This run uses the IHP SG13G2 PDK with a modified .lib file. The gates' delay, capacitance and power values were changed, so the results differ from those of the original IHP SG13G2. The other PDK files (.lef, .gds, wire RC) are unchanged.

File: src/rtl/fetch_pkg.sv
// Shared types and constants for the fetch-stage PC controller.
package fetch_pkg;

    localparam int unsigned XLEN = 32;

    localparam logic [XLEN-1:0] RESET_PC_DEF = 32'h0000_0000;
    localparam logic [XLEN-1:0] EXC_VEC_DEF  = 32'h0000_0380;

    typedef enum logic [1:0] {
        ST_IDLE  = 2'd0,
        ST_FETCH = 2'd1,
        ST_HOLD  = 2'd2
    } fetch_state_e;

    // Larger value wins when sources compete for the next PC.
    typedef enum logic [2:0] {
        PRIO_SEQ    = 3'd0,
        PRIO_PEND   = 3'd1,
        PRIO_BRANCH = 3'd2,
        PRIO_JUMP   = 3'd3,
        PRIO_EXC    = 3'd4
    } redir_prio_e;

    function automatic logic [XLEN-1:0] align_word(input logic [XLEN-1:0] addr);
        return {addr[XLEN-1:2], 2'b00};
    endfunction

endpackage

File: src/rtl/pc_next_mux.sv
// Priority selector for the next fetch address: exc > jump > branch > pending > pc+4.
module pc_next_mux
    import fetch_pkg::*;
#(
    parameter logic [XLEN-1:0] EXC_VEC = EXC_VEC_DEF
) (
    input  logic            exc,
    input  logic            jump,
    input  logic [XLEN-1:0] jump_target,
    input  logic            branch_taken,
    input  logic [XLEN-1:0] branch_target,
    input  logic            pend_valid,
    input  logic [XLEN-1:0] pend_target,
    input  logic [XLEN-1:0] pc_plus4,
    output logic [XLEN-1:0] next_pc_c
);

    redir_prio_e     sel;
    logic [XLEN-1:0] raw_pc;

    always_comb begin
        sel    = PRIO_SEQ;
        raw_pc = pc_plus4;
        if (exc) begin
            sel = PRIO_EXC;
        end else if (jump) begin
            sel = PRIO_JUMP;
        end else if (branch_taken) begin
            sel = PRIO_BRANCH;
        end else if (pend_valid) begin
            sel = PRIO_PEND;
        end
        case (sel)
            PRIO_EXC:    raw_pc = EXC_VEC;
            PRIO_JUMP:   raw_pc = jump_target;
            PRIO_BRANCH: raw_pc = branch_target;
            PRIO_PEND:   raw_pc = pend_target;
            default:     raw_pc = pc_plus4;
        endcase
        next_pc_c = align_word(raw_pc);
    end

endmodule

File: src/rtl/fetch_pc_ctrl.sv
// Fetch-stage PC sequencer: owns the PC, drives inst_ce and handles waits, stalls, redirects and exceptions.
module fetch_pc_ctrl
    import fetch_pkg::*;
#(
    parameter logic [XLEN-1:0] RESET_PC = RESET_PC_DEF,
    parameter logic [XLEN-1:0] EXC_VEC  = EXC_VEC_DEF
) (
    input  logic            clk,
    input  logic            rst,
    input  logic            stall,
    input  logic            branch_taken,
    input  logic [XLEN-1:0] branch_target,
    input  logic            jump,
    input  logic [XLEN-1:0] jump_target,
    input  logic            exc,
    input  logic            inst_ready,
    output logic            inst_ce,
    output logic [XLEN-1:0] pc,
    output logic            pc_valid,
    output logic [XLEN-1:0] pc_plus4
);

    fetch_state_e    state_q, state_d;
    logic [XLEN-1:0] pc_q, pc_d;
    logic            pend_valid_q, pend_valid_d;
    logic [XLEN-1:0] pend_target_q, pend_target_d;
    redir_prio_e     pend_prio_q, pend_prio_d;

    logic [XLEN-1:0] next_pc_c;
    logic            redir_req_c;
    redir_prio_e     redir_prio_c;
    logic [XLEN-1:0] redir_target_c;

    assign pc_plus4       = pc_q + XLEN'(4);
    assign redir_req_c    = jump | branch_taken;
    assign redir_prio_c   = jump ? PRIO_JUMP : PRIO_BRANCH;
    assign redir_target_c = align_word(jump ? jump_target : branch_target);

    pc_next_mux #(
        .EXC_VEC (EXC_VEC)
    ) u_pc_next_mux (
        .exc           (exc),
        .jump          (jump),
        .jump_target   (jump_target),
        .branch_taken  (branch_taken),
        .branch_target (branch_target),
        .pend_valid    (pend_valid_q),
        .pend_target   (pend_target_q),
        .pc_plus4      (pc_plus4),
        .next_pc_c     (next_pc_c)
    );

    always_ff @(posedge clk or negedge rst) begin
        if (!rst) begin
            state_q       <= ST_IDLE;
            pc_q          <= RESET_PC;
            pend_valid_q  <= 1'b0;
            pend_target_q <= '0;
            pend_prio_q   <= PRIO_SEQ;
        end else begin
            state_q       <= state_d;
            pc_q          <= pc_d;
            pend_valid_q  <= pend_valid_d;
            pend_target_q <= pend_target_d;
            pend_prio_q   <= pend_prio_d;
        end
    end

    always_comb begin
        state_d       = state_q;
        pc_d          = pc_q;
        pend_valid_d  = pend_valid_q;
        pend_target_d = pend_target_q;
        pend_prio_d   = pend_prio_q;

        case (state_q)
            ST_IDLE: begin
                state_d = ST_FETCH;
            end
            ST_FETCH: begin
                if (inst_ready) begin
                    pc_d         = next_pc_c;
                    pend_valid_d = 1'b0;
                    state_d      = stall ? ST_HOLD : ST_FETCH;
                end else if (redir_req_c &&
                             (!pend_valid_q || redir_prio_c >= pend_prio_q)) begin
                    // Redirect targets the fetch after the one still in flight.
                    pend_valid_d  = 1'b1;
                    pend_target_d = redir_target_c;
                    pend_prio_d   = redir_prio_c;
                end
            end
            ST_HOLD: begin
                if (redir_req_c) begin
                    pc_d = next_pc_c;
                end
                if (!stall) begin
                    state_d = ST_FETCH;
                end
            end
            default: begin
                state_d = ST_IDLE;
            end
        endcase

        // Exception flushes everything and restarts fetch at the vector.
        if (exc) begin
            pc_d         = next_pc_c;
            pend_valid_d = 1'b0;
            state_d      = ST_FETCH;
        end
    end

    assign inst_ce  = (state_q == ST_FETCH);
    assign pc_valid = (state_q == ST_FETCH) & inst_ready & ~exc;
    assign pc       = pc_q;

endmodule

File: config.mk
export PLATFORM = ihp-sg13g2
export DESIGN_NAME = fetch_pc_ctrl
export DESIGN_NICKNAME = d
export VERILOG_FILES = /design/src/rtl/fetch_pkg.sv /design/src/rtl/pc_next_mux.sv /design/src/rtl/fetch_pc_ctrl.sv
export SDC_FILE = /design/constraint.sdc
export NUM_CORES = 1
export LEC_CHECK = 0
export BUFFER_PORTS_ARGS = -buffer_cell sg13g2_buf_2
export CORE_MARGIN = 20
export CORE_UTILIZATION = 55
export CTS_CLUSTER_SIZE = 4
export DETAILED_ROUTE_END_ITERATION = 10
export GPL_TIMING_DRIVEN = 0
export LIB_FILES = /design/modified/sg13g2_stdcell_typ_1p20V_25C.lib
export PLACE_DENSITY = 0.82
export RECOVER_POWER = 100
export SKIP_CTS_REPAIR_TIMING = 1
export SYNTH_ARGS = -nofsm -noshare
export SYNTH_HDL_FRONTEND = slang
export SYNTH_HIERARCHICAL = 1
export SYNTH_SLANG_ARGS = --single-unit
File: constraint.sdc
create_clock -name clk -period 1.12 [get_ports clk]
set_input_delay 0.168 -clock clk [delete_from_list [all_inputs] [get_ports clk]]
set_output_delay 0.168 -clock clk [all_outputs]
set_load 0.01 [all_outputs]
File: ihp-sg13g2_excerpts/config.mk
# Excerpt of ihp-sg13g2/config.mk
# A value set with ?= is a default, which the design's own settings replace.
export DONT_USE_CELLS += \
sg13g2_lgcp_1 \
sg13g2_sighold \
sg13g2_slgcp_1 \
sg13g2_dfrbp_2
export CORE_MARGIN ?= 17.5
export PLACE_DENSITY ?= 0.65
export MIN_ROUTING_LAYER    ?= Metal2
export MAX_ROUTING_LAYER    ?= Metal5
File: ihp-sg13g2_excerpts/tech.lef
# Excerpt of ihp-sg13g2/lef/sg13g2_tech.lef
LAYER Metal1
  TYPE ROUTING ;
  DIRECTION HORIZONTAL ;
  PITCH 0.42 ;
  WIDTH 0.16 ;
END Metal1
LAYER Metal2
  TYPE ROUTING ;
  DIRECTION VERTICAL ;
  PITCH 0.48 ;
  WIDTH 0.20 ;
END Metal2
LAYER Metal3
  TYPE ROUTING ;
  DIRECTION HORIZONTAL ;
  PITCH 0.42 ;
  WIDTH 0.20 ;
END Metal3
LAYER Metal4
  TYPE ROUTING ;
  DIRECTION VERTICAL ;
  PITCH 0.48 ;
  WIDTH 0.20 ;
END Metal4
LAYER Metal5
  TYPE ROUTING ;
  DIRECTION HORIZONTAL ;
  PITCH 0.42 ;
  WIDTH 0.20 ;
END Metal5
# Excerpt of ihp-sg13g2/lef/sg13g2_stdcell.lef
SITE CoreSite
  CLASS CORE ;
  SIZE 0.48 BY 3.78 ;
END CoreSite
File: ihp-sg13g2_excerpts/setRC.tcl
# Excerpt of ihp-sg13g2/setRC.tcl
# Resistance in kohm and capacitance in pF, per um of wire. Final timing uses extracted values instead.
set_layer_rc -layer Metal2 -resistance 2.53519E-03 -capacitance 1.69121E-04
set_layer_rc -layer Metal3 -resistance 1.54329E-03 -capacitance 1.82832E-04
set_layer_rc -layer Metal4 -resistance 6.31424E-04 -capacitance 1.66454E-04
set_layer_rc -layer Metal5 -resistance 6.84051E-04 -capacitance 8.57431E-05
set_wire_rc -signal -resistance 2.07259E-03 -capacitance 1.73072E-04
set_wire_rc -clock -resistance 2.48603E-03 -capacitance 1.44812E-04
File: ihp-sg13g2_excerpts/modified/cells.lib
/* modified .lib (not the original values) */
/* Excerpt of the modified library that the flow read. Cells: for some kinds of gate, the type with
   the most instances after synthesis (run 1). Some cells of the worst setup path after synthesis
   (run 1) are included. Delay tables are given for some arcs of that path, cut to the rows and
   columns near its slews and loads. Of an arc's conditions, only those that set its delay on the
   path are kept. The other tables are samples, cut to their first index points. Other cells,
   attributes and tables are omitted. */
/* /design/modified/sg13g2_stdcell_typ_1p20V_25C.lib (modified) */
library (sg13g2_stdcell_typ_1p20V_25C) {
  delay_model : table_lookup;
  capacitive_load_unit (1,pf);
  leakage_power_unit : "1pW";
  time_unit : "1ns";
  voltage_unit : "1V";
  nom_voltage : 1.2;
  power_lut_template (POWER_7x7ds1) {
    variable_1 : input_transition_time;
    variable_2 : total_output_net_capacitance;
  }
  lu_table_template (TIMING_DELAY_7x7ds1) {
    variable_1 : input_net_transition;
    variable_2 : total_output_net_capacitance;
  }
  power_lut_template (passive_POWER_7x1ds1) {
    variable_1 : input_transition_time;
  }
  cell (sg13g2_a21o_1) {
    area : 12.7008;
    cell_leakage_power : 408.404;
    pin (X) {
      direction : "output";
      function : "((A1*A2)+B1)";
      timing () {
        related_pin : "A1";
        timing_sense : positive_unate;
        timing_type : combinational;
        cell_rise (TIMING_DELAY_7x7ds1) {
          index_1 ("0.0186, 0.0966");
          index_2 ("0.001, 0.0234");
          values ( \
            "0.0476535, 0.0893614", \
            "0.0688194, 0.110601" \
          );
        }
      }
    }
    pin (A1) {
      direction : "input";
      capacitance : 0.00282628;
    }
    pin (A2) {
      direction : "input";
      capacitance : 0.00291963;
    }
    pin (B1) {
      direction : "input";
      capacitance : 0.0027369;
    }
  }
  cell (sg13g2_and4_1) {
    area : 14.5152;
    cell_leakage_power : 410.154;
    pin (X) {
      direction : "output";
      function : "(A*B*C*D)";
    }
    pin (A) {
      direction : "input";
      capacitance : 0.00263044;
    }
    pin (B) {
      direction : "input";
      capacitance : 0.00277033;
    }
    pin (C) {
      direction : "input";
      capacitance : 0.00276522;
    }
    pin (D) {
      direction : "input";
      capacitance : 0.00277406;
    }
  }
  cell (sg13g2_and4_2) {
    area : 16.3296;
    pin (X) {
      direction : "output";
      function : "(A*B*C*D)";
      timing () {
        related_pin : "A";
        timing_sense : positive_unate;
        timing_type : combinational;
        cell_rise (TIMING_DELAY_7x7ds1) {
          index_1 ("0.0186, 0.0966");
          index_2 ("0.001, 0.0468");
          values ( \
            "0.140847, 0.239359", \
            "0.172484, 0.271211" \
          );
        }
      }
    }
    pin (A) {
      direction : "input";
      capacitance : 0.00263477;
    }
    pin (B) {
      direction : "input";
      capacitance : 0.00276676;
    }
    pin (C) {
      direction : "input";
      capacitance : 0.00276433;
    }
    pin (D) {
      direction : "input";
      capacitance : 0.00277178;
    }
  }
  cell (sg13g2_buf_1) {
    area : 7.2576;
    cell_leakage_power : 222.84;
    pin (X) {
      direction : "output";
      function : "A";
    }
    pin (A) {
      direction : "input";
      capacitance : 0.00181071;
    }
  }
  cell (sg13g2_buf_8) {
    area : 23.5872;
    pin (X) {
      direction : "output";
      function : "A";
      timing () {
        related_pin : "A";
        timing_sense : positive_unate;
        timing_type : combinational;
        cell_rise (TIMING_DELAY_7x7ds1) {
          index_1 ("0.0186, 0.0966");
          index_2 ("0.001, 0.1872");
          values ( \
            "0.0497247, 0.114553", \
            "0.0833739, 0.149249" \
          );
        }
      }
    }
    pin (A) {
      direction : "input";
      capacitance : 0.00685262;
    }
  }
  cell (sg13g2_dfrbpq_1) {
    area : 48.9888;
    cell_leakage_power : 924.034;
    pin (Q) {
      direction : "output";
      function : "IQ";
      timing () {
        related_pin : "CLK";
        timing_sense : non_unate;
        timing_type : rising_edge;
        cell_rise (TIMING_DELAY_7x7ds1) {
          index_1 ("0.0186, 0.0966");
          index_2 ("0.001, 0.0234, 0.039");
          values ( \
            "0.106292, 0.150658, 0.180113", \
            "0.13184, 0.176597, 0.206131" \
          );
        }
      }
    }
    pin (CLK) {
      direction : "input";
      capacitance : 0.00293586;
      internal_power () {
        rise_power (passive_POWER_7x1ds1) {
          index_1 ("0.0186, 0.0966, 0.174");
          values ( \
            "0.00994212, 0.00959445, 0.00961821" \
          );
        }
      }
    }
    pin (D) {
      direction : "input";
      capacitance : 0.0015048;
    }
    pin (RESET_B) {
      direction : "input";
      capacitance : 0.00539186;
    }
    ff (IQ,IQN) {
      clear : "RESET_B'";
      clocked_on : "CLK";
      next_state : "D";
    }
  }
  cell (sg13g2_inv_1) {
    area : 5.4432;
    cell_leakage_power : 165.698;
    pin (Y) {
      direction : "output";
      function : "!(A)";
      timing () {
        related_pin : "A";
        timing_sense : negative_unate;
        timing_type : combinational;
        cell_rise (TIMING_DELAY_7x7ds1) {
          index_1 ("0.0186, 0.0966");
          index_2 ("0.001, 0.0234");
          values ( \
            "0.0199478, 0.08235", \
            "0.0386384, 0.123558" \
          );
        }
      }
    }
    pin (A) {
      direction : "input";
      capacitance : 0.00275275;
    }
  }
  cell (sg13g2_mux2_1) {
    area : 18.144;
    cell_leakage_power : 320.241;
    pin (X) {
      direction : "output";
      function : "(!S*A0)+(S*A1)";
      timing () {
        related_pin : "A0";
        timing_sense : positive_unate;
        timing_type : combinational;
        cell_rise (TIMING_DELAY_7x7ds1) {
          index_1 ("0.0186, 0.0966");
          index_2 ("0.001, 0.0234, 0.039");
          values ( \
            "0.0699862, 0.132546, 0.171869", \
            "0.101446, 0.1643, 0.203709" \
          );
        }
      }
      internal_power () {
        related_pin : "S";
        rise_power (POWER_7x7ds1) {
          index_1 ("0.0186, 0.0966");
          index_2 ("0.001, 0.0234, 0.039");
          values ( \
            "0.00526453, 0.00548527, 0.00550122", \
            "0.00521155, 0.0054211, 0.00545498" \
          );
        }
      }
    }
    pin (A0) {
      direction : "input";
      capacitance : 0.00278055;
    }
    pin (A1) {
      direction : "input";
      capacitance : 0.00288461;
    }
    pin (S) {
      direction : "input";
      capacitance : 0.00505031;
    }
  }
  cell (sg13g2_nand3_1) {
    area : 9.072;
    cell_leakage_power : 130.777;
    pin (Y) {
      direction : "output";
      function : "!(A*B*C)";
      timing () {
        related_pin : "C";
        timing_sense : negative_unate;
        timing_type : combinational;
        cell_rise (TIMING_DELAY_7x7ds1) {
          index_1 ("0.0186, 0.0966");
          index_2 ("0.001, 0.0234");
          values ( \
            "0.0207152, 0.0632901", \
            "0.0407574, 0.0921307" \
          );
        }
      }
      internal_power () {
        related_pin : "C";
        rise_power (POWER_7x7ds1) {
          index_1 ("0.0186, 0.0966, 0.174");
          index_2 ("0.001, 0.0234, 0.039");
          values ( \
            "0.00174628, 0.00175513, 0.00172571", \
            "0.00158863, 0.00167591, 0.0016716", \
            "0.0016331, 0.00163402, 0.00165763" \
          );
        }
      }
    }
    pin (A) {
      direction : "input";
      capacitance : 0.0025054;
    }
    pin (B) {
      direction : "input";
      capacitance : 0.00261826;
    }
    pin (C) {
      direction : "input";
      capacitance : 0.00259188;
    }
  }
  cell (sg13g2_nor3_1) {
    area : 9.072;
    cell_leakage_power : 193.021;
    pin (Y) {
      direction : "output";
      function : "!(A+B+C)";
    }
    pin (A) {
      direction : "input";
      capacitance : 0.002469;
    }
    pin (B) {
      direction : "input";
      capacitance : 0.00247825;
    }
    pin (C) {
      direction : "input";
      capacitance : 0.00237698;
    }
  }
  cell (sg13g2_nor4_1) {
    area : 10.8864;
    pin (Y) {
      direction : "output";
      function : "!(A+B+C+D)";
      timing () {
        related_pin : "C";
        timing_sense : negative_unate;
        timing_type : combinational;
        cell_rise (TIMING_DELAY_7x7ds1) {
          index_1 ("0.0186, 0.0966, 0.174, 0.3294");
          index_2 ("0.001, 0.0234");
          values ( \
            "0.0751762, 0.280702", \
            "0.0936058, 0.300598", \
            "0.106681, 0.319448", \
            "0.125713, 0.357467" \
          );
        }
      }
    }
    pin (A) {
      direction : "input";
      capacitance : 0.00244913;
    }
    pin (B) {
      direction : "input";
      capacitance : 0.00246246;
    }
    pin (C) {
      direction : "input";
      capacitance : 0.00243731;
    }
    pin (D) {
      direction : "input";
      capacitance : 0.00232272;
    }
  }
  cell (sg13g2_o21ai_1) {
    area : 9.072;
    cell_leakage_power : 227.952;
    pin (Y) {
      direction : "output";
      function : "!((A1+A2)*B1)";
      timing () {
        related_pin : "A1";
        timing_sense : negative_unate;
        timing_type : combinational;
        cell_rise (TIMING_DELAY_7x7ds1) {
          index_1 ("0.0186, 0.0966");
          index_2 ("0.001, 0.0234, 0.039");
          values ( \
            "0.0681783, 0.2281, 0.337604", \
            "0.0972553, 0.261153, 0.370945" \
          );
        }
      }
    }
    pin (A1) {
      direction : "input";
      capacitance : 0.00360756;
    }
    pin (A2) {
      direction : "input";
      capacitance : 0.00357444;
    }
    pin (B1) {
      direction : "input";
      capacitance : 0.0034343;
    }
  }
  cell (sg13g2_or2_1) {
    area : 9.072;
    cell_leakage_power : 284.94;
    pin (X) {
      direction : "output";
      function : "(A+B)";
      timing () {
        related_pin : "A";
        timing_sense : positive_unate;
        timing_type : combinational;
        cell_rise (TIMING_DELAY_7x7ds1) {
          index_1 ("0.0186, 0.0966");
          index_2 ("0.001, 0.0234");
          values ( \
            "0.045657, 0.0990962", \
            "0.0757596, 0.129623" \
          );
        }
      }
    }
    pin (A) {
      direction : "input";
      capacitance : 0.00202437;
    }
    pin (B) {
      direction : "input";
      capacitance : 0.00188364;
    }
  }
  cell (sg13g2_tielo) {
    area : 7.2576;
    cell_leakage_power : 115.696;
    pin (L_LO) {
      direction : "output";
      function : "0";
    }
  }
  cell (sg13g2_xnor2_1) {
    area : 14.5152;
    cell_leakage_power : 455.755;
    pin (Y) {
      direction : "output";
      function : "!(A^B)";
    }
    pin (A) {
      direction : "input";
      capacitance : 0.00444121;
    }
    pin (B) {
      direction : "input";
      capacitance : 0.00401976;
    }
  }
  cell (sg13g2_xor2_1) {
    area : 14.5152;
    pin (X) {
      direction : "output";
      function : "(A^B)";
      timing () {
        related_pin : "B";
        timing_sense : positive_unate;
        timing_type : combinational;
        when : "!A";
        cell_rise (TIMING_DELAY_7x7ds1) {
          index_1 ("0.0966, 0.174");
          index_2 ("0.001, 0.0234, 0.039");
          values ( \
            "0.0700762, 0.156312, 0.215463", \
            "0.0841289, 0.170415, 0.229559" \
          );
        }
      }
    }
    pin (A) {
      direction : "input";
      capacitance : 0.00453876;
    }
    pin (B) {
      direction : "input";
      capacitance : 0.00405713;
    }
  }
}
Results with the modified .lib:
# Use of the excerpt's cells after synthesis (run 1)
# synth_cells_by_type
cell,count,total_area_um2
mux2_1,92,1669.2
nand3_1,70,635.0
dfrbpq_1,67,3282.2
a21o_1,28,355.6
buf_1,20,145.2
xnor2_1,17,246.8
buf_8,12,283.0
xor2_1,12,174.2
inv_1,10,54.4
nor3_1,9,81.6
and4_1,3,43.5
nor4_1,3,32.7
or2_1,3,27.2
tielo,2,14.5
and4_2,1,16.3
o21ai_1,1,9.1
other types (18),138,1489.6
total,488,8560.3

# Worst setup path after synthesis (run 1), arc by arc
# OpenSTA, ideal clock, no wires.
# synth_path_start
path_type,flip-flop to flip-flop
launch_clock_arrival_ns,0.0000
# synth_arcs
cell,arc,edges,in_slew_ns,fanout,load_pF,arc_delay_ns,t_out_ns
dfrbpq_1,CLK->Q,rise->rise,0.0000,2,0.0170,0.1318,0.1318
buf_8,A->X,rise->rise,0.0533,7,0.0206,0.0716,0.2033
and4_2,A->X,rise->rise,0.0226,5,0.0135,0.1694,0.3727
nand4_1,B->Y,rise->fall,0.0620,5,0.0123,0.1171,0.4898
nor4_1,C->Y,fall->rise,0.1136,1,0.0041,0.1255,0.6154
xor2_1,B->X,rise->rise,0.1079,2,0.0150,0.1258,0.7412
nand2_2,A->Y,rise->fall,0.1000,1,0.0025,0.0351,0.7762
nand3_1,C->Y,fall->rise,0.0236,1,0.0028,0.0255,0.8018
mux2_1,A0->X,rise->rise,0.0214,1,0.0015,0.0725,0.8743
# synth_capture
arrival_ns,0.8743
t_required_ns,1.0402
setup_slack_ns,0.1659

Results with the modified .lib:
==> out/summary.txt, run 1 <==
======================================================================================
Status                                                                    complete, but fails checks
Violated checks                                                           fanout limit, setup timing
Slew @ Worst Pin                                                              0.285 ns
Detail-routed net length per standard cell                                     33.8 um
Initial core utilization                                                         0.569
Worst hold slack after final layout                                          0.0414 ns
Tmin final                                                                     1.37 ns
Clock Skew                                                                  0.00351 ns
Count of nets left with antenna violations after detail routing                      0
Fin util                                                                         0.747
Hold violation count in the final report                                             0
Per-cell via count in the routed design                                           6.64
Cell area after layout                                                      0.0112 mm2
Height of the die                                                               165 um
Cell internal power dissipation                                                5.20 mW
RSZ-0062 raised after global routing                                              true
Number of antenna cells inserted                                                     0
HP Class                                                                        in2reg
Post-route clock period utilization                                               1.22
Total Negative Setup Slacks                                                   -4.18 ns
Cell family with the largest share of critical-path delay                 simple AND/OR/NAND/NOR gates
GRT Total Usage                                                                  0.119
Clock-pin slew of the registers on the worst-case setup and hold paths         0.03 ns
Fraction of layout instances using a drive strength above 1                      0.333
CP Launch Type                                                                    flop
Routed length on Metal2                                                       12100 um
Power density relative to cell area                                         604 mW/mm2
Net switching component of the power                                           1.59 mW
Sum of buffers and inverters on the critical path                                    2
Worst reg-to-reg setup slack                                                  -0.15 ns
Worst Path Required                                                            0.95 ns
Number of sinks handled by clock tree synthesis                                     67
Total Metal3 wirelength after detailed routing                                10800 um
TritonCTS clock tree                                                              done
Remaining DRCs                                                                       0
Part of the power in registers                                                   0.522
Startpoint of the most critical register-to-register path                 pc[2]$_DFFE_PN0P_
Final weighted congestion in routability-driven placement                        0.549
Antenna violations before repair                                                     0
Number of buffers inserted during clock tree synthesis                              17
Maximum fanout count along the critical path                                         7
Largest net degree at the start of global routing                                   17
Wire length after detailed routing                                            25400 um
Number of violations of the max-capacitance limit                                    0
Number of max-fanout violations in the final report                                  1
Hold-critical path depth                                                             3
Total overflow reported by the global router                                         0
Max Transition Viols Final                                                           0
Area of the core                                                            0.0150 mm2
Switching Share                                                                  0.234
Reported leakage power                                                          651 nW
Post-synthesis instance total                                                      487
I/O pin total                                                                      137
Total via count in the routed design                                              4987
Critical path launch point                                                pc[22]$_DFFE_PN0P_
Worst Setup Path Type                                                          reg2out
Total power                                                                    6.79 mW
Placement row count                                                                 32
Warnings, synthesis                                                                  4
Fin worst setup slack                                                        -0.249 ns
Latest clock arrival within the worst-skew pair                                0.27 ns
Total standard cell area after synthesis                                   0.00855 mm2
Drt first pass iters                                                                 5
Clk buf depth                                                                        2
Post-placement cell area                                                    0.0101 mm2
Tapcell Cnt                                                                          0
Metal4 wire len                                                                2470 um
List of cells traversed by the critical path                              and4_1 -> nand4_1 -> buf_2 -> nor3_2 -> xor2_1 -> buf_2
Share of total power in combinational logic                                      0.179
Peak supply drop                                                              13800 uV
Worst path arrival time                                                        1.20 ns
1st-iter DRT viols                                                                 420
Maximum cell stage delay along the critical path                               0.22 ns
P&R area growth vs syn                                                           31.3%
Setup Viol. Count Final                                                             40
Highest metal used                                                              Metal5
Number of nets in the layout                                                       811
Die footprint                                                               0.0271 mm2
HPWL after detailed placement                                                 19300 um
End point of the most critical hold path                                  state_q[1]$_DFFE_PN0P_
Rel. slew slack                                                                  0.886
Root buffer cell                                                          sg13g2_buf_4
Crit-path most repeated cell                                              sg13g2_buf_2
H-Tree Level Count                                                                   4
Width of the die                                                                165 um
First-pass GRT wire length                                                    35000 um
R2R depth                                                                           14
Clock network fraction of total power                                            0.299
Launch instance of the worst min-delay path                                      stall
Critical register-to-register path endpoint                               pc[14]$_DFFE_PN0P_
Fmax                                                                           730 MHz
Element type at the critical path end                                     primary output
Total of buffers placed on input and output ports                                  131
Mean instance size in the synthesized netlist                                 17.6 um2
Vias in the first global route                                                    4589
Library cell contributing the largest single delay on the critical path   sg13g2_and4_1
======================================================================================
[cells in the final DEF, fill, tap and decap left out, types with 6 or more instances in the layout]
master / instances
sg13g2_buf_1: 121
sg13g2_buf_4: 16
sg13g2_nand2_2: 32
sg13g2_nand3b_1: 27
sg13g2_xor2_1: 12
sg13g2_dfrbpq_2: 13
sg13g2_nor4_2: 6
sg13g2_nand4_1: 7
sg13g2_buf_8: 29
sg13g2_nand3_1: 70
sg13g2_nand2_1: 34
sg13g2_nor3_2: 9
sg13g2_inv_1: 10
sg13g2_xnor2_1: 17
sg13g2_mux2_1: 92
sg13g2_dfrbpq_1: 54
sg13g2_buf_2: 137
sg13g2_a21o_1: 28
[flip-flops by register name, summed over array words and instances, names as in the netlist]
| register | count |
|---|---|
| pend_target_q | 30 |
| state_q | 2 |
| pc | 32 |
| pend_prio_q | 2 |
| pend_valid_q | 1 |
[metrics by stage]
step           cells  worst slack (ns)
4_1_cts          691            -0.368
5_1_grt          751            -0.314
2_1_floorplan    488             0.166
6_report         751            -0.249
3_5_place_dp     661           -0.0912
3_3_place_gp     619           -0.0144
[worst max-delay path by stage]
stage	endpoint	slack [ns]	cells after the start
global route	pc_plus4[28]	-0.31	6
finish	pc_plus4[28]	-0.25	6
floorplan	pc[30]$_DFFE_PN0P_	0.17	8
detailed placement	pc[19]$_DFFE_PN0P_	-0.09	9
CTS	pc_plus4[28]	-0.37	5
global placement	pc_plus4[31]	-0.01	5
[worst min-delay path, stage by stage]
cell and delay (ns):
sg13g2_buf_2 0.06, sg13g2_inv_1 0.03, sg13g2_nor3_1 0.03
[layer usage]
| metal | vias to the layer above | GRT usage |
|---|---|---|
| Metal5 | - | 0 |
| Metal4 | 5 | 0.00697 |
| Metal3 | 355 | 0.182 |
| Metal2 | 2337 | 0.300 |
| Metal1 | 2290 | - |
[power by group through the flow]
stage / sequential, mW / clock, mW / combinational [mW]
3_5_place_dp: 3.54 / 0 / 1.13
2_1_floorplan: 3.51 / 0 / 0.582
6_report: 3.54 / 2.03 / 1.21
5_1_grt: 3.57 / 2.13 / 1.31
3_3_place_gp: 3.52 / 0 / 1.05
4_1_cts: 3.52 / 2.03 / 1.14
[layout make-up]
class | count | area (um2)
inverter | 11 | 61.7
tie | 2 | 14.5
buffer | 41 | 552
timing repair buffer | 234 | 2000
multi-input combinational | 366 | 4720
fill | 608 | 3800
sequential | 67 | 3310
clock buffer | 30 | 581
Note: power is estimated with default switching activity, not from simulation.
==> run 2, diff against run 1 <==
--- a/config.mk
+++ b/config.mk
@@ -7,12 +7,12 @@
 export LEC_CHECK = 0
 export BUFFER_PORTS_ARGS = -buffer_cell sg13g2_buf_2
 export CORE_MARGIN = 20
-export CORE_UTILIZATION = 55
+export CORE_UTILIZATION = 45
 export CTS_CLUSTER_SIZE = 4
 export DETAILED_ROUTE_END_ITERATION = 10
 export GPL_TIMING_DRIVEN = 0
 export LIB_FILES = /design/modified/sg13g2_stdcell_typ_1p20V_25C.lib
-export PLACE_DENSITY = 0.82
+export PLACE_DENSITY = 0.69
 export RECOVER_POWER = 100
 export SKIP_CTS_REPAIR_TIMING = 1
 export SYNTH_ARGS = -nofsm -noshare
Results with the modified .lib:
==> out/summary.txt, run 2 (synthesized netlist as in run 1, its figures left out) <==
======================================================================================
HP Class                                                                        in2reg
Element type at the critical path end                                     primary output
Sum of buffers and inverters on the critical path                                    2
List of cells traversed by the critical path                              and4_2 -> nand4_1 -> buf_2 -> nor4_2 -> xor2_1 -> buf_2
Tmin final                                                                     1.39 ns
Clock-pin slew of the registers on the worst-case setup and hold paths         0.03 ns
Setup Viol. Count Final                                                             50
Worst Setup Path Type                                                          reg2out
Final weighted congestion in routability-driven placement                        0.530
HPWL after detailed placement                                                 19200 um
I/O pin total                                                                      137
Tapcell Cnt                                                                          0
P&R area growth vs syn                                                           31.5%
RSZ-0062 raised after global routing                                              true
Peak supply drop                                                              12000 uV
Share of total power in combinational logic                                      0.176
Number of sinks handled by clock tree synthesis                                     67
Rel. slew slack                                                                  0.887
First-pass GRT wire length                                                    35100 um
Leading cell types in the layout, fill and taps excluded                  147 x sg13g2_buf_2, 110 x sg13g2_buf_1, 92 x sg13g2_mux2_1, 70 x sg13g2_nand3_1, 58 x sg13g2_dfrbpq_1
Part of the power in registers                                                   0.521
GRT Total Usage                                                                  0.103
Wire length after detailed routing                                            25200 um
Total Metal3 wirelength after detailed routing                                11600 um
Latest clock arrival within the worst-skew pair                                0.27 ns
Worst hold slack after final layout                                          0.0320 ns
Reported leakage power                                                         1010 nW
Cell internal power dissipation                                                5.20 mW
Pre-CTS WS                                                                  -0.0940 ns
Clock network fraction of total power                                            0.303
Most common library cell in the layout ignoring fill and taps             sg13g2_buf_2
Fin worst setup slack                                                        -0.267 ns
Non-Filler Instances                                                               751
Hold violation count in the final report                                             0
CP Launch Type                                                                    flop
Fraction of layout instances using a drive strength above 1                      0.341
TritonCTS clock tree                                                              done
Status                                                                    complete, but fails checks
Antenna violations before repair                                                     0
Count of nets left with antenna violations after detail routing                      0
Critical path launch point                                                pc[2]$_DFFE_PN0P_
Total via count in the routed design                                              4699
Total overflow reported by the global router                                         0
Area of the core                                                            0.0182 mm2
Worst path arrival time                                                        1.22 ns
Crit-path most repeated cell                                              sg13g2_buf_2
Net switching component of the power                                           1.58 mW
H-Tree Level Count                                                                   4
Number of violations of the max-capacitance limit                                    0
Max Transition Viols Final                                                           0
Placed Cells incl. Taps                                                            662
Startpoint of the most critical register-to-register path                 pc[2]$_DFFE_PN0P_
Remaining DRCs                                                                       0
Number of nets in the layout                                                       811
Root buffer cell                                                          sg13g2_buf_4
Routed length on Metal2                                                       12400 um
Fillcell total                                                                     947
Number of max-fanout violations in the final report                                  1
Cell family with the largest share of critical-path delay                 simple AND/OR/NAND/NOR gates
Reg area                                                                   0.00330 mm2
Placement row count                                                                 35
Library cell contributing the largest single delay on the critical path   sg13g2_and4_2
Total Negative Setup Slacks                                                   -5.09 ns
Number of flip-flops in the largest register                                        32
Die footprint                                                               0.0316 mm2
Height of the die                                                               178 um
Maximum cell stage delay along the critical path                               0.24 ns
Per-cell via count in the routed design                                           6.26
Total power                                                                    6.79 mW
Detail-routed net length per standard cell                                     33.6 um
Worst Path Required                                                            0.95 ns
Slew @ Worst Pin                                                              0.284 ns
Launch instance of the worst min-delay path                                      stall
Largest net degree at the start of global routing                                   17
Clk buf depth                                                                        2
Number of antenna cells inserted                                                     0
1st-iter DRT viols                                                                 237
Initial core utilization                                                         0.471
Switching Share                                                                  0.233
Metal4 wire len                                                                1180 um
Fin util                                                                         0.619
Width of the die                                                                178 um
Fmax                                                                           721 MHz
Total of buffers placed on input and output ports                                  131
Vias in the first global route                                                    4691
Area occupied by multi-input gates                                         0.00472 mm2
Power density relative to cell area                                         603 mW/mm2
Drt first pass iters                                                                 4
Cell area after layout                                                      0.0112 mm2
Post-route clock period utilization                                               1.24
Maximum fanout count along the critical path                                         6
Violated checks                                                           fanout limit, setup timing
Post-placement cell area                                                    0.0101 mm2
Number of buffers inserted during clock tree synthesis                              17
Clock Skew                                                                  0.00487 ns
======================================================================================
run 2: changes by cell type in the layout (fill, tap and decap cells not counted), sizes merged:
| cell | change |
|---|---|
| dlygate4sd2 | +1 |
| buf | -1 |
run 2: layout make-up:
class,count,share of cell area
clock buffers,30,0.0516
flip-flops and latches,67,0.293
multi-input cells,366,0.419
inverters,11,0.00549
plain buffers,41,0.0482
tie cells,2,0.00129
repair buffers,234,0.181
run 2: final timing paths:
check	end	depth (start not counted)	slack [ns]
setup reg to reg	pc[20]$_DFFE_PN0P_	14	-0.18
min in group asynchronous	pend_target_q[8]$_DFFE_PN0P_	2	0.16
hold / removal	state_q[1]$_DFFE_PN0P_	3	0.03
hold reg to reg	pend_valid_q$_DFFE_PN0P_	2	0.20
setup / recovery	pc_plus4[31]	6	-0.27
max in group asynchronous	pend_target_q[22]$_DFFE_PN0P_	5	0.28
run 2: per-layer routing:
layer   GRT usage  vias to the layer above  share of wire
Metal5          0                        -         0.0015
Metal4    0.00245                        7          0.047
Metal3      0.172                      185           0.46
Metal2      0.246                     2212           0.49
Metal1          -                     2295              -
run 2: power by group through the flow:
stage               Clock, mW  Combinational (mW)  Sequential [mW]
floorplan                   0               0.582             3.51
global placement            0                1.06             3.53
detailed placement          0                1.12             3.54
CTS                      2.07                1.13             3.52
global route             2.16                1.29             3.56
finish                   2.06                1.19             3.54
run 2: worst reg2reg max path: stages, from the launching register on:
cell	delay [ns]
sg13g2_dfrbpq_2	0.14
sg13g2_and4_2	0.24
sg13g2_nand3_1	0.09
sg13g2_buf_8	0.09
sg13g2_buf_8	0.06
sg13g2_nor3_2	0.08
sg13g2_xor2_1	0.08
sg13g2_buf_1	0.07
sg13g2_buf_1	0.05
sg13g2_buf_1	0.06
sg13g2_buf_1	0.06
sg13g2_buf_1	0.06
sg13g2_nand2_2	0.02
sg13g2_nand3_1	0.03
sg13g2_mux2_1	0.08
==> run 3, diff against run 2 <==
--- a/config.mk
+++ b/config.mk
@@ -6,7 +6,7 @@
 export NUM_CORES = 1
 export LEC_CHECK = 0
 export BUFFER_PORTS_ARGS = -buffer_cell sg13g2_buf_2
-export CORE_MARGIN = 20
+export CORE_MARGIN = 30
 export CORE_UTILIZATION = 45
 export CTS_CLUSTER_SIZE = 4
 export DETAILED_ROUTE_END_ITERATION = 10
Results with the modified .lib:
==> out/summary.txt, run 3 (synthesized netlist as in run 1, its figures left out) <==
=====================================================================================
P&R area growth vs syn                                                          30.9%
RSZ-0062 raised after global routing                                             true
Rel. slew slack                                                                 0.888
Critical path launch point                                               pc[2]$_DFFE_PN0P_
First-pass GRT wire length                                                   37400 um
HP Class                                                                       in2reg
Status                                                                   complete, but fails checks
Post-route clock period utilization                                              1.20
Worst path arrival time                                                       1.17 ns
Largest net degree at the start of global routing                                  17
Number of max-fanout violations in the final report                                 1
HPWL after detailed placement                                                20700 um
Max Transition Viols Final                                                          0
Number of buffers inserted during clock tree synthesis                             17
Root buffer cell                                                         sg13g2_buf_4
Part of the power in registers                                                  0.524
Placement row count                                                                36
End point of the most critical hold path                                 state_q[1]$_DFFE_PN0P_
Remaining DRCs                                                                      0
H-Tree Level Count                                                                  4
Critical register-to-register path endpoint                              pc[21]$_DFFE_PN0P_
Area of the core                                                           0.0187 mm2
Fin util                                                                        0.599
Number of flip-flops in the largest register                                       32
Most common library cell in the layout ignoring fill and taps            sg13g2_buf_2
Clock-pin slew of the registers on the worst-case setup and hold paths        0.03 ns
Tmin final                                                                    1.34 ns
CP Launch Type                                                                   flop
Worst Path Required                                                           0.95 ns
Clock network fraction of total power                                           0.300
Cell internal power dissipation                                               5.19 mW
Share of total power in combinational logic                                     0.176
Peak supply drop                                                             12100 uV
Maximum fanout count along the critical path                                        8
Width of the die                                                               198 um
Count of nets left with antenna violations after detail routing                     0
Number of violations of the max-capacitance limit                                   0
Total via count in the routed design                                             4788
Element type at the critical path end                                    primary output
Wire length after detailed routing                                           26300 um
Drt first pass iters                                                                4
Final weighted congestion in routability-driven placement                       0.564
Slew @ Worst Pin                                                             0.282 ns
Hold violation count in the final report                                            0
Die footprint                                                              0.0392 mm2
Setup Viol. Count Final                                                            39
Launch instance of the worst min-delay path                                     stall
Post-placement cell area                                                   0.0101 mm2
GRT Total Usage                                                                0.0872
Net switching component of the power                                          1.57 mW
Fmax                                                                          745 MHz
Power density relative to cell area                                        604 mW/mm2
Clk buf depth                                                                       2
Pre-CTS WS                                                                 -0.0818 ns
Leading cell types in the layout, fill and taps excluded                 134 x sg13g2_buf_2, 120 x sg13g2_buf_1, 92 x sg13g2_mux2_1, 70 x sg13g2_nand3_1, 53 x sg13g2_dfrbpq_1
Violated checks                                                          fanout limit, setup timing
Worst hold slack after final layout                                         0.0312 ns
Startpoint of the most critical register-to-register path                pc[2]$_DFFE_PN0P_
Per-cell via count in the routed design                                          6.41
Number of nets in the layout                                                      807
Number of antenna cells inserted                                                    0
Height of the die                                                              198 um
Latest clock arrival within the worst-skew pair                               0.27 ns
Vias in the first global route                                                   4708
Switching Share                                                                 0.232
Total of buffers placed on input and output ports                                 131
1st-iter DRT viols                                                                266
I/O pin total                                                                     137
Tapcell Cnt                                                                         0
Worst reg-to-reg setup slack                                                 -0.15 ns
TritonCTS clock tree                                                             done
Fraction of layout instances using a drive strength above 1                     0.331
Worst Setup Path Type                                                         reg2out
Antenna violations before repair                                                    0
Number of sinks handled by clock tree synthesis                                    67
Detail-routed net length per standard cell                                    35.2 um
Cell area after layout                                                     0.0112 mm2
Total overflow reported by the global router                                        0
Hold-critical path depth                                                            3
Clock Skew                                                                 0.00332 ns
Initial core utilization                                                        0.458
R2R depth                                                                          14
Reported leakage power                                                        1070 nW
Fin worst setup slack                                                       -0.222 ns
=====================================================================================
## run 3: cell types whose count changed in the layout (fill, tap and decap cells not counted), moves of 2 or more
cell             change
sg13g2_buf_2        -13
sg13g2_buf_1        +10
sg13g2_dfrbpq_1      -5
sg13g2_dfrbpq_2      +5
sg13g2_nor2_1        +2
sg13g2_nor2_2        -2
## run 3: worst max path at each step
stage	end	slack, ns	cells after the start
5_1_grt	pc_plus4[22]	-0.30	7
3_5_place_dp	pc_plus4[25]	-0.08	8
4_1_cts	pc_plus4[25]	-0.38	7
6_report	pc_plus4[19]	-0.22	7
3_3_place_gp	pc_plus4[31]	-0.03	5
2_1_floorplan	pc[30]$_DFFE_PN0P_	0.17	8
## run 3: power by group through the flow
stage	Clock, mW	Combinational [mW]	Sequential (mW)
global placement	0	1.07	3.53
detailed placement	0	1.15	3.54
CTS	2.06	1.15	3.53
finish	2.03	1.19	3.54
floorplan	0	0.582	3.51
global route	2.16	1.30	3.57
## run 3: metal layers
layer / vias up / wire, um / part of all wire / GRT usage
Metal5: - / 49 / 0.0019 / 0
Metal4: 6 / 1740 / 0.066 / 0.00418
Metal3: 237 / 11300 / 0.43 / 0.134
Metal2: 2254 / 13200 / 0.50 / 0.220
Metal1: 2291 / - / - / -
## run 3: layout make-up
cell class              count  area, um2
tie cells                   2       14.5
clock buffers              30        581
flip-flops and latches     67       3310
fillers                   992       7490
plain buffers              41        553
repair buffers            230       1960
inverters                  11       61.7
multi-input cells         366       4720
## run 3: critical path, stage by stage, from the launching register on
cell and delay [ns]:
sg13g2_dfrbpq_2 0.15, sg13g2_and4_2 0.22, sg13g2_nand3_1 0.09, sg13g2_buf_8 0.09, sg13g2_buf_16 0.07, sg13g2_nor3_1 0.08
sg13g2_xor2_1 0.10, sg13g2_buf_2 0.10
## run 3: stage by stage
stage,TNS [ns],power [mW],std cells
final,-3.90,6.76,747
after global routing,-7.06,7.02,747
after CTS,-6.96,6.73,692
after detailed placement,-2.67,4.69,662
after global placement,-0.283,4.61,619
after floorplan,0,4.09,488
